<file path="config.mk">
export PLATFORM = ihp-sg13g2
export DESIGN_NAME = traffic_signal_monitor
export DESIGN_NICKNAME = d
export VERILOG_FILES = /design/src/rtl/traffic_signal_monitor.sv
export SDC_FILE = /design/constraint.sdc
export NUM_CORES = 1
export LEC_CHECK = 0
export ABC_AREA = 1
export BUFFER_PORTS_ARGS = -buffer_cell sg13g2_buf_2
export CORE_ASPECT_RATIO = 0.8
export CORE_MARGIN = 20
export CORE_UTILIZATION = 35
export DETAILED_ROUTE_END_ITERATION = 8
export PLACE_DENSITY = 0.54
export SLEW_MARGIN = 20
export SYNTH_ARGS = -nofsm -noshare
export SYNTH_HDL_FRONTEND = slang
export SYNTH_SLANG_ARGS = --single-unit
</file>
<file path="constraint.sdc">
create_clock -name clock -period 3.25 [get_ports clock]
set_input_delay 0.325 -clock clock [delete_from_list [all_inputs] [get_ports clock]]
set_output_delay 0.325 -clock clock [all_outputs]
set_load 0.1 [all_outputs]
</file>
<file path="src/rtl/traffic_signal_monitor.sv">
// Passive conflict monitor for the highway/country signal heads.
// Flags unsafe or illegal light behaviour, latches the first fault code and counts violating cycles.
module traffic_signal_monitor #(
    parameter int MIN_YELLOW = 3,
    parameter int MIN_ALLRED = 2,
    parameter int MAX_WAIT   = 64,
    parameter int CW         = 8
) (
    input  logic       clock,
    input  logic       clear,
    input  logic [1:0] hwy,
    input  logic [1:0] cntry,
    input  logic       X,
    input  logic       ack,
    output logic       fault,
    output logic [2:0] fault_code,
    output logic [7:0] viol_count
);

    localparam logic [1:0] RED = 2'd0;
    localparam logic [1:0] YEL = 2'd1;
    localparam logic [1:0] GRN = 2'd2;
    localparam logic [1:0] BAD = 2'd3;

    localparam logic [CW-1:0] CNT_MAX   = '1;
    localparam logic [CW-1:0] ONE       = CW'(1);
    localparam logic [CW-1:0] MIN_YEL_C = CW'(MIN_YELLOW);
    localparam logic [CW-1:0] MIN_AR_C  = CW'(MIN_ALLRED);
    localparam logic [CW-1:0] WAIT_LIM  = CW'(MAX_WAIT);

    logic [1:0]    prev_hwy_q, prev_hwy_d;
    logic [1:0]    prev_cntry_q, prev_cntry_d;
    logic [CW-1:0] yel_hwy_q, yel_hwy_d;
    logic [CW-1:0] yel_cntry_q, yel_cntry_d;
    logic [CW-1:0] allred_q, allred_d;
    logic [CW-1:0] wait_q, wait_d;
    logic          primed_q, primed_d;
    logic          fault_q, fault_d;
    logic [2:0]    code_q, code_d;
    logic [7:0]    viol_q, viol_d;

    logic [6:1]    viol;
    logic [2:0]    win_code;
    logic          wait_inc;

    function automatic logic [CW-1:0] sat_inc(input logic [CW-1:0] v);
        return (v == CNT_MAX) ? v : v + ONE;
    endfunction

    // Only G->R, Y->G and R->Y are transition faults; illegal encodings are reported by their own check.
    function automatic logic bad_step(input logic [1:0] p, input logic [1:0] n);
        return (p == GRN && n == RED) || (p == YEL && n == GRN) || (p == RED && n == YEL);
    endfunction

    always_comb begin
        prev_hwy_d   = hwy;
        prev_cntry_d = cntry;
        primed_d     = 1'b1;
        yel_hwy_d    = (hwy == YEL) ? sat_inc(yel_hwy_q) : '0;
        yel_cntry_d  = (cntry == YEL) ? sat_inc(yel_cntry_q) : '0;
        allred_d     = (hwy == RED && cntry == RED) ? sat_inc(allred_q) : '0;
        wait_inc     = X && (cntry != GRN);
        wait_d       = '0;
        if (wait_inc) begin
            wait_d = (wait_q < WAIT_LIM) ? sat_inc(wait_q) : wait_q;
        end

        viol    = '0;
        viol[1] = (hwy != RED) && (cntry != RED);
        viol[2] = (hwy == BAD) || (cntry == BAD);
        viol[3] = primed_q && (bad_step(prev_hwy_q, hwy) || bad_step(prev_cntry_q, cntry));
        viol[4] = (prev_hwy_q == YEL && hwy == RED && yel_hwy_q < MIN_YEL_C) ||
                  (prev_cntry_q == YEL && cntry == RED && yel_cntry_q < MIN_YEL_C);
        viol[5] = primed_q && (allred_q < MIN_AR_C) &&
                  ((prev_hwy_q == RED && hwy == GRN) || (prev_cntry_q == RED && cntry == GRN));
        viol[6] = wait_inc && (wait_q < WAIT_LIM) && (wait_q + ONE == WAIT_LIM);

        win_code = 3'd0;
        for (int k = 6; k >= 1; k--) begin
            if (viol[k]) win_code = 3'(k);
        end

        fault_d = fault_q;
        code_d  = code_q;
        viol_d  = viol_q;
        if (|viol) begin
            if (!fault_q || ack) begin
                fault_d = 1'b1;
                code_d  = win_code;
            end
            if (viol_q != 8'hFF) viol_d = viol_q + 8'd1;
        end else if (ack) begin
            fault_d = 1'b0;
            code_d  = 3'd0;
        end
    end

    always_ff @(posedge clock or negedge clear) begin
        if (!clear) begin
            prev_hwy_q   <= RED;
            prev_cntry_q <= RED;
            yel_hwy_q    <= '0;
            yel_cntry_q  <= '0;
            allred_q     <= '0;
            wait_q       <= '0;
            primed_q     <= 1'b0;
            fault_q      <= 1'b0;
            code_q       <= 3'd0;
            viol_q       <= 8'd0;
        end else begin
            prev_hwy_q   <= prev_hwy_d;
            prev_cntry_q <= prev_cntry_d;
            yel_hwy_q    <= yel_hwy_d;
            yel_cntry_q  <= yel_cntry_d;
            allred_q     <= allred_d;
            wait_q       <= wait_d;
            primed_q     <= primed_d;
            fault_q      <= fault_d;
            code_q       <= code_d;
            viol_q       <= viol_d;
        end
    end

    assign fault      = fault_q;
    assign fault_code = code_q;
    assign viol_count = viol_q;

endmodule

</file>
==> out/metrics.cfg, run 1 <==
[clocking]
cts_sinks=49
clockRootBuffer=buf_4
cts_hold_buffers=0
cts-buffers-inserted=9
cts_tree=done
htreeDepth=3
postCtsSetupBuffers=0
clk_pin_slew_worst_paths_ps=50
insertion_delay_ps=230
cts_resized=0
clock_path_buffers=2

[sta]
setup_tns_ps=0
fin_ws_ps=1840
relSlewSlack=0.907
post-route-min-period_ps=1410
drv_slew=0
worst_slew_pin_slew_ps=234
max_freq_mhz=711
setup_viol=0
rsz0062_at_grt=false
hold_viol=0
drv_fanout=0
skew_ps=5.61
fin_crit_sh=0.433

[grt]
grt_usage=0.0406
gr-total-overflow=0
antenna_found_initial=0
grt_first_pass_wirelength_um=11000
grt_pass1_vias=1941
grt_max_degree=9

[floorplanning]
die_area_um2=23700
coreArea_um2=12500
placementRows=26
tapCellCount=0
start_util=0.363
die_h_um=142
num_io_pins=20
die_x_um=167

[placed_design]
dp_slack_ps=1670
routabilityCongestion=0.496
numPortBuffers=19
hpwl_um=5250

[logic_synthesis]
synth_area_um2=4530
yosysSeqAreaShare=0.530
ys_warn_count=1
synth.distinct_cells=27
synthCells=300
ys_ff_latch=49
synth_nets=308
syn_area_per_cell_um2=15.1

[run_status]
outcome=finished clean

[critical_path]
end_kind=flop
startpoint_type=flop
r2r_start=yel_hwy_q[0]$_DFFE_PN0P_
cp_slowest_cell=dfrbpq_1
slowest_delay_ps=220
cp_max_fo=8
timing_worst_setup_path_type=flop to flop
required_ps=3350
rr_worst_depth=11
cp.arrival_ps=1510
path_cells=nand2_2, nand2_1, nor2_1, nand2_1, nand2_2, nor3_2, nand3_1, nand2_2, buf_1, nand2_1, o21ai_1
startpoint=yel_hwy_q[0]$_DFFE_PN0P_

[drt]
drt_iter0_drc=75
via_count=1886
avgRoutedWirePerCell_um=19.7
ant_nets=0
routed_wl_um=6730
drc=0
routed_via_density=5.51
drt_first_pass_iters=7

[finish]
drive_above_1_share=0.190
num_antenna_cells=0
nNetsFinal=345
areaGrowthSynthToFinish_pct=8.30

[pwr]
ir_worst_vdd_mv=4.53
p_leak_nw=487
power_density_nw_per_um2=292

[min_path]
min_path_type=primary input to flop
worst_hold_path.num_cells=1
min_from=cntry[0]

[flow_run]
cap_violations=0

## cells in the mapped netlist
library cell | instances | area share
a221oi_1 | 1 | 0.0032
dfrbpq_1 | 49 | 0.53
inv_2 | 1 | 0.0016
nor2b_1 | 7 | 0.014
a21o_1 | 2 | 0.0056
nor4_1 | 1 | 0.0024
nand3_1 | 12 | 0.024
a21oi_1 | 21 | 0.042
nand4_1 | 1 | 0.0024
nand2_1 | 44 | 0.071
nor2_2 | 13 | 0.031
and2_1 | 1 | 0.0020
nor2b_2 | 2 | 0.0056
xnor2_1 | 7 | 0.022
nand2_2 | 17 | 0.041
nor3_1 | 3 | 0.0060
tiehi | 1 | 0.0016
a22oi_1 | 1 | 0.0024
nor3_2 | 1 | 0.0036
xor2_1 | 1 | 0.0032
o21ai_1 | 27 | 0.054
nand2b_1 | 5 | 0.010
buf_8 | 1 | 0.0052
a21oi_2 | 1 | 0.0032
inv_1 | 45 | 0.054
nor2_1 | 33 | 0.053
inv_4 | 2 | 0.0048
## state kept, by name, summed over array words and instances, names as in the netlist, 2 cells and up
name / flops
allred_q: 8
viol_count: 8
wait_q: 8
yel_cntry_q: 8
yel_hwy_q: 8
fault_code: 3
prev_cntry_q: 2
prev_hwy_q: 2
## where the power goes
group / total, W / internal, W / switching (W)
logic: 0.000277 / 0.0000667 / 0.000210
registers: 0.000908 / 0.000877 / 0.0000311
clock network: 0.000244 / 0.000109 / 0.000135
## cell families after synthesis
family,share of synthesized area
compound gates,0.111
xor+xnor,0.0257
buf+inv,0.0658
flops,0.530
other cells,0.00160
simple gates,0.266
## routing by layer
layer / GRT usage / routed length (um) / vias to the layer above
Metal1: - / - / 1058
Metal2: 0.0872 / 3190 / 817
Metal3: 0.0763 / 3520 / 11
Metal4: 0 / 25 / 0
Metal5: 0 / 0 / -
## cell usage in the layout, fill, tap and decap left out
cell type	synthesis	final
nand4_1	1	1
a22oi_1	1	1
nor4_1	1	1
a21oi_1	21	21
inv_2	1	1
nor2b_2	2	2
buf_1	0	8
nor2b_1	7	7
buf_2	0	19
nand2b_1	5	5
tiehi	1	1
nand2_2	17	17
and2_1	1	1
a221oi_1	1	1
a21oi_2	1	1
nor3_2	1	1
o21ai_1	27	27
xnor2_1	7	7
buf_4	0	9
nor3_1	3	3
xor2_1	1	1
inv_1	45	52
dfrbpq_1	49	49
inv_4	2	2
nand2_1	44	44
a21o_1	2	2
nand3_1	12	12
nor2_1	33	33
nor2_2	13	13
## path summary, 6_finish.rpt
| kind | slack [ps] | to |
|---|---|---|
| worst max register to register | 1840 | viol_count[5]$_DFFE_PN0P_ |
| max in group asynchronous | 2210 | yel_hwy_q[3]$_DFFE_PN0P_ |
| worst max-delay path | 1840 | viol_count[5]$_DFFE_PN0P_ |
| worst min register to register | 290 | wait_q[7]$_DFFE_PN0P_ |
| worst min-delay path | 210 | prev_cntry_q[0]$_DFF_PN0_ |
| min in group asynchronous | 270 | viol_count[2]$_DFFE_PN0P_ |
## cell type report
cell class | count | area [um2]
Tie cell | 1 | 7.26
Inverter | 48 | 274
Fill cell | 802 | 7550
Sequential cell | 49 | 2400
Clock inverter | 7 | 38.1
Timing Repair Buffer | 27 | 230
Clock buffer | 9 | 131
Multi-Input combinational cell | 201 | 1820
## worst max-delay path: cells and delay by family, from the launching register on
| family | cells | cell delay, ps |
|---|---|---|
| AO/OA/AOI/OAI | 1 | 50 |
| buffers and inverters | 1 | 180 |
| AND/OR/NAND/NOR | 9 | 840 |
| flip-flops | 1 | 220 |
## metrics by stage
stage / hold slack (ps) / util / cells / total power, W / instance area, um2
floorplan: 264 / - / 300 / 0.00113 / 4530
global placement: 277 / 0.380 / 326 / 0.00120 / 4730
detailed placement: 283 / 0.380 / 326 / 0.00120 / 4730
CTS: 199 / 0.394 / 342 / 0.00144 / 4900
global route: 186 / 0.394 / 342 / 0.00148 / 4900
finish: 210 / 0.394 / 342 / 0.00143 / 4900
(Power assumes the default switching activity.)
==> inputs of run 2 (changes only) <==
==> constraint.sdc (replaced) <==
create_clock -name clock -period 1.4 [get_ports clock]
set_input_delay 0.14 -clock clock [delete_from_list [all_inputs] [get_ports clock]]
set_output_delay 0.14 -clock clock [all_outputs]
set_load 0.1 [all_outputs]
==> run 2 against run 1 <==
Power rose by 130%. Worst setup slack worse by 1700 ps. Sequential power is 130% higher. Combinational power is 140% higher. Clock skew shrank 2.1 ps. First-iteration DRC count rose by 1.3%. Register-to-register slack lost 1700 ps. Hold slack worse by 180 ps. Non-clock buffer count rose by 9. Critical path type unchanged. Largest power group unchanged. Highest routed layer unchanged.
==> out/metrics.cfg, run 2 (same netlist as run 1, synthesis figures left out) <==
[run_status]
outcome=finished clean

[drt]
dr_wl_metal3_um=3510  ; -0.28%
drt_first_pass_iters=4  ; -3
avgRoutedWirePerCell_um=20.0  ; +1.8%
via_count=1908  ; +1.2%
drc=0  ; unchanged
routed_via_density=5.44  ; -1.4%
metal4WireLength_um=76  ; +200%
drt-metal2-wl_um=3450  ; +8.2%
ant_nets=0  ; unchanged
drt_iter0_drc=76  ; +1.3%
routed_wl_um=7030  ; +4.5%

[sta]
drv_slew=0  ; unchanged
setup_viol=0  ; unchanged
drv_fanout=0  ; unchanged
fin_ws_ps=149  ; -1700 ps
holdWs_ps=34.3  ; -176 ps
hold_viol=0  ; unchanged
rsz0062_at_grt=false
fin_crit_sh=0.894  ; +0.461
relSlewSlack=0.905  ; -0.00141
worst_slew_pin_slew_ps=238  ; +3.53 ps
setup_tns_ps=0  ; unchanged
skew_ps=3.56  ; -2.05 ps
max_freq_mhz=799  ; +12%
post-route-min-period_ps=1250  ; -154 ps

[floorplanning]
placementRows=26  ; unchanged
num_io_pins=20  ; unchanged
tapCellCount=0  ; unchanged
die_x_um=167  ; unchanged
die_area_um2=23700  ; unchanged
coreArea_um2=12500  ; unchanged
die_h_um=142  ; unchanged
start_util=0.363  ; unchanged

[pwr]
cell_internal_pwr_w=0.00246  ; +130%
power_frac_clock=0.170  ; about the same
netSwitchingPower_w=0.000886  ; +140%
ir_worst_vdd_mv=6.55  ; +45%
p_comb_frac=0.198  ; +0.004
power_density_nw_per_um2=666  ; +130%
p_leak_nw=483  ; -0.87%
p_seq_frac=0.632  ; -0.003
p_sw_frac=0.264  ; +0.00106

[critical_path]
cp_slowest_cell=dfrbpq_1
path_cells=nand3_1, nor2b_2, nand2_2, nor2_2, nor3_2, nand3_1, nand2_2, buf_8, o21ai_1
cp_max_fo=8  ; unchanged
startpoint_type=flop
slowest_delay_ps=210  ; about the same
end_kind=flop
path_buf_inv=1  ; unchanged
required_ps=1510  ; -1840 ps
crit_family=simple AND/OR/NAND/NOR gates
cp.arrival_ps=1360  ; -150 ps
timing_worst_setup_path_type=flop to flop

[grt]
grt_usage=0.0439  ; +0.00331
antenna_found_initial=0  ; unchanged
gr-total-overflow=0  ; unchanged
grt_pass1_vias=2041  ; +5.2%
grt_first_pass_wirelength_um=11700  ; +6.3%
grt_max_degree=9  ; unchanged

[clocking]
cts-buffers-inserted=9  ; unchanged
clockRootBuffer=buf_4
cts_sinks=49  ; unchanged
cts_resized=0  ; unchanged
clk_pin_slew_worst_paths_ps=50  ; about the same
clock_path_buffers=2  ; unchanged
htreeDepth=3  ; unchanged
insertion_delay_ps=240  ; about the same
cts_tree=done

[finish]
layout_common_cells=52 x inv_1, 46 x dfrbpq_1, 44 x nand2_1
nNetsFinal=354  ; +2.6%
num_antenna_cells=0  ; unchanged
final_common_cell=inv_1
post-route-util=0.404  ; +0.0105
areaGrowthSynthToFinish_pct=11.2
drive_above_1_share=0.199  ; +0.00937

[placed_design]
routabilityCongestion=0.488  ; -1.7%
dp_slack_ps=153  ; -1520 ps
numPortBuffers=19  ; unchanged
hpwl_um=5460  ; +4.1%

[min_path]
min_path_type=primary input to flop

[flow_run]
cap_violations=0  ; unchanged

## run 2: final timing paths
kind                                       start                         end  slack, ps  cells past startpoint
max                        wait_q[0]$_DFFE_PN0P_   viol_count[3]$_DFFE_PN0P_        150                      9
min                                     cntry[1]   prev_cntry_q[1]$_DFF_PN0_         30                      1
max reg2reg                wait_q[0]$_DFFE_PN0P_   viol_count[3]$_DFFE_PN0P_        150                      9
min reg2reg                wait_q[2]$_DFFE_PN0P_       wait_q[2]$_DFFE_PN0P_        290                      2
max in group asynchronous                  clear  yel_cntry_q[5]$_DFFE_PN0P_        850                      3
min in group asynchronous                  clear           fault$_DFFE_PN0P_        160                      1
## run 2: stage by stage
step | power, W | instance area, um2 | instances
6_report | 0.00335 | 5030 | 351
3_3_place_gp | 0.00281 | 4810 | 332
5_1_grt | 0.00348 | 5030 | 351
2_1_floorplan | 0.00264 | 4530 | 300
3_5_place_dp | 0.00281 | 4810 | 332
4_1_cts | 0.00338 | 4980 | 348
## run 2: routing by layer
| layer | up-vias | track usage | share of wire |
|---|---|---|---|
| Metal4 | 0 | 0 | 0.011 |
| Metal1 | 1081 | - | - |
| Metal5 | - | 0 | 0 |
| Metal3 | 23 | 0.0811 | 0.50 |
| Metal2 | 804 | 0.0963 | 0.49 |
## run 2: area by class of cell
class                      instances  area [um2]
clock inverter                     7        38.1
inverter                          48         274
multi-input combinational        201        1820
fill                             790        7420
timing repair buffer              36         356
clock buffer                       9         131
tie                                1        7.26
sequential                        49        2410
## run 2: power by group through the flow
stage | clock [W] | combinational [W] | sequential (W)
after floorplan | 0 | 0.000181 | 0.00246
after global placement | 0 | 0.000664 | 0.00214
after detailed placement | 0 | 0.000665 | 0.00215
after CTS | 0.000595 | 0.000666 | 0.00212
after global routing | 0.000646 | 0.000707 | 0.00213
final | 0.000569 | 0.000662 | 0.00212
## run 2: what timing repair did
item,CTS,global route
endpoints found under the hold margin,0,3
setup buffers,0,0
hold buffers,0,3
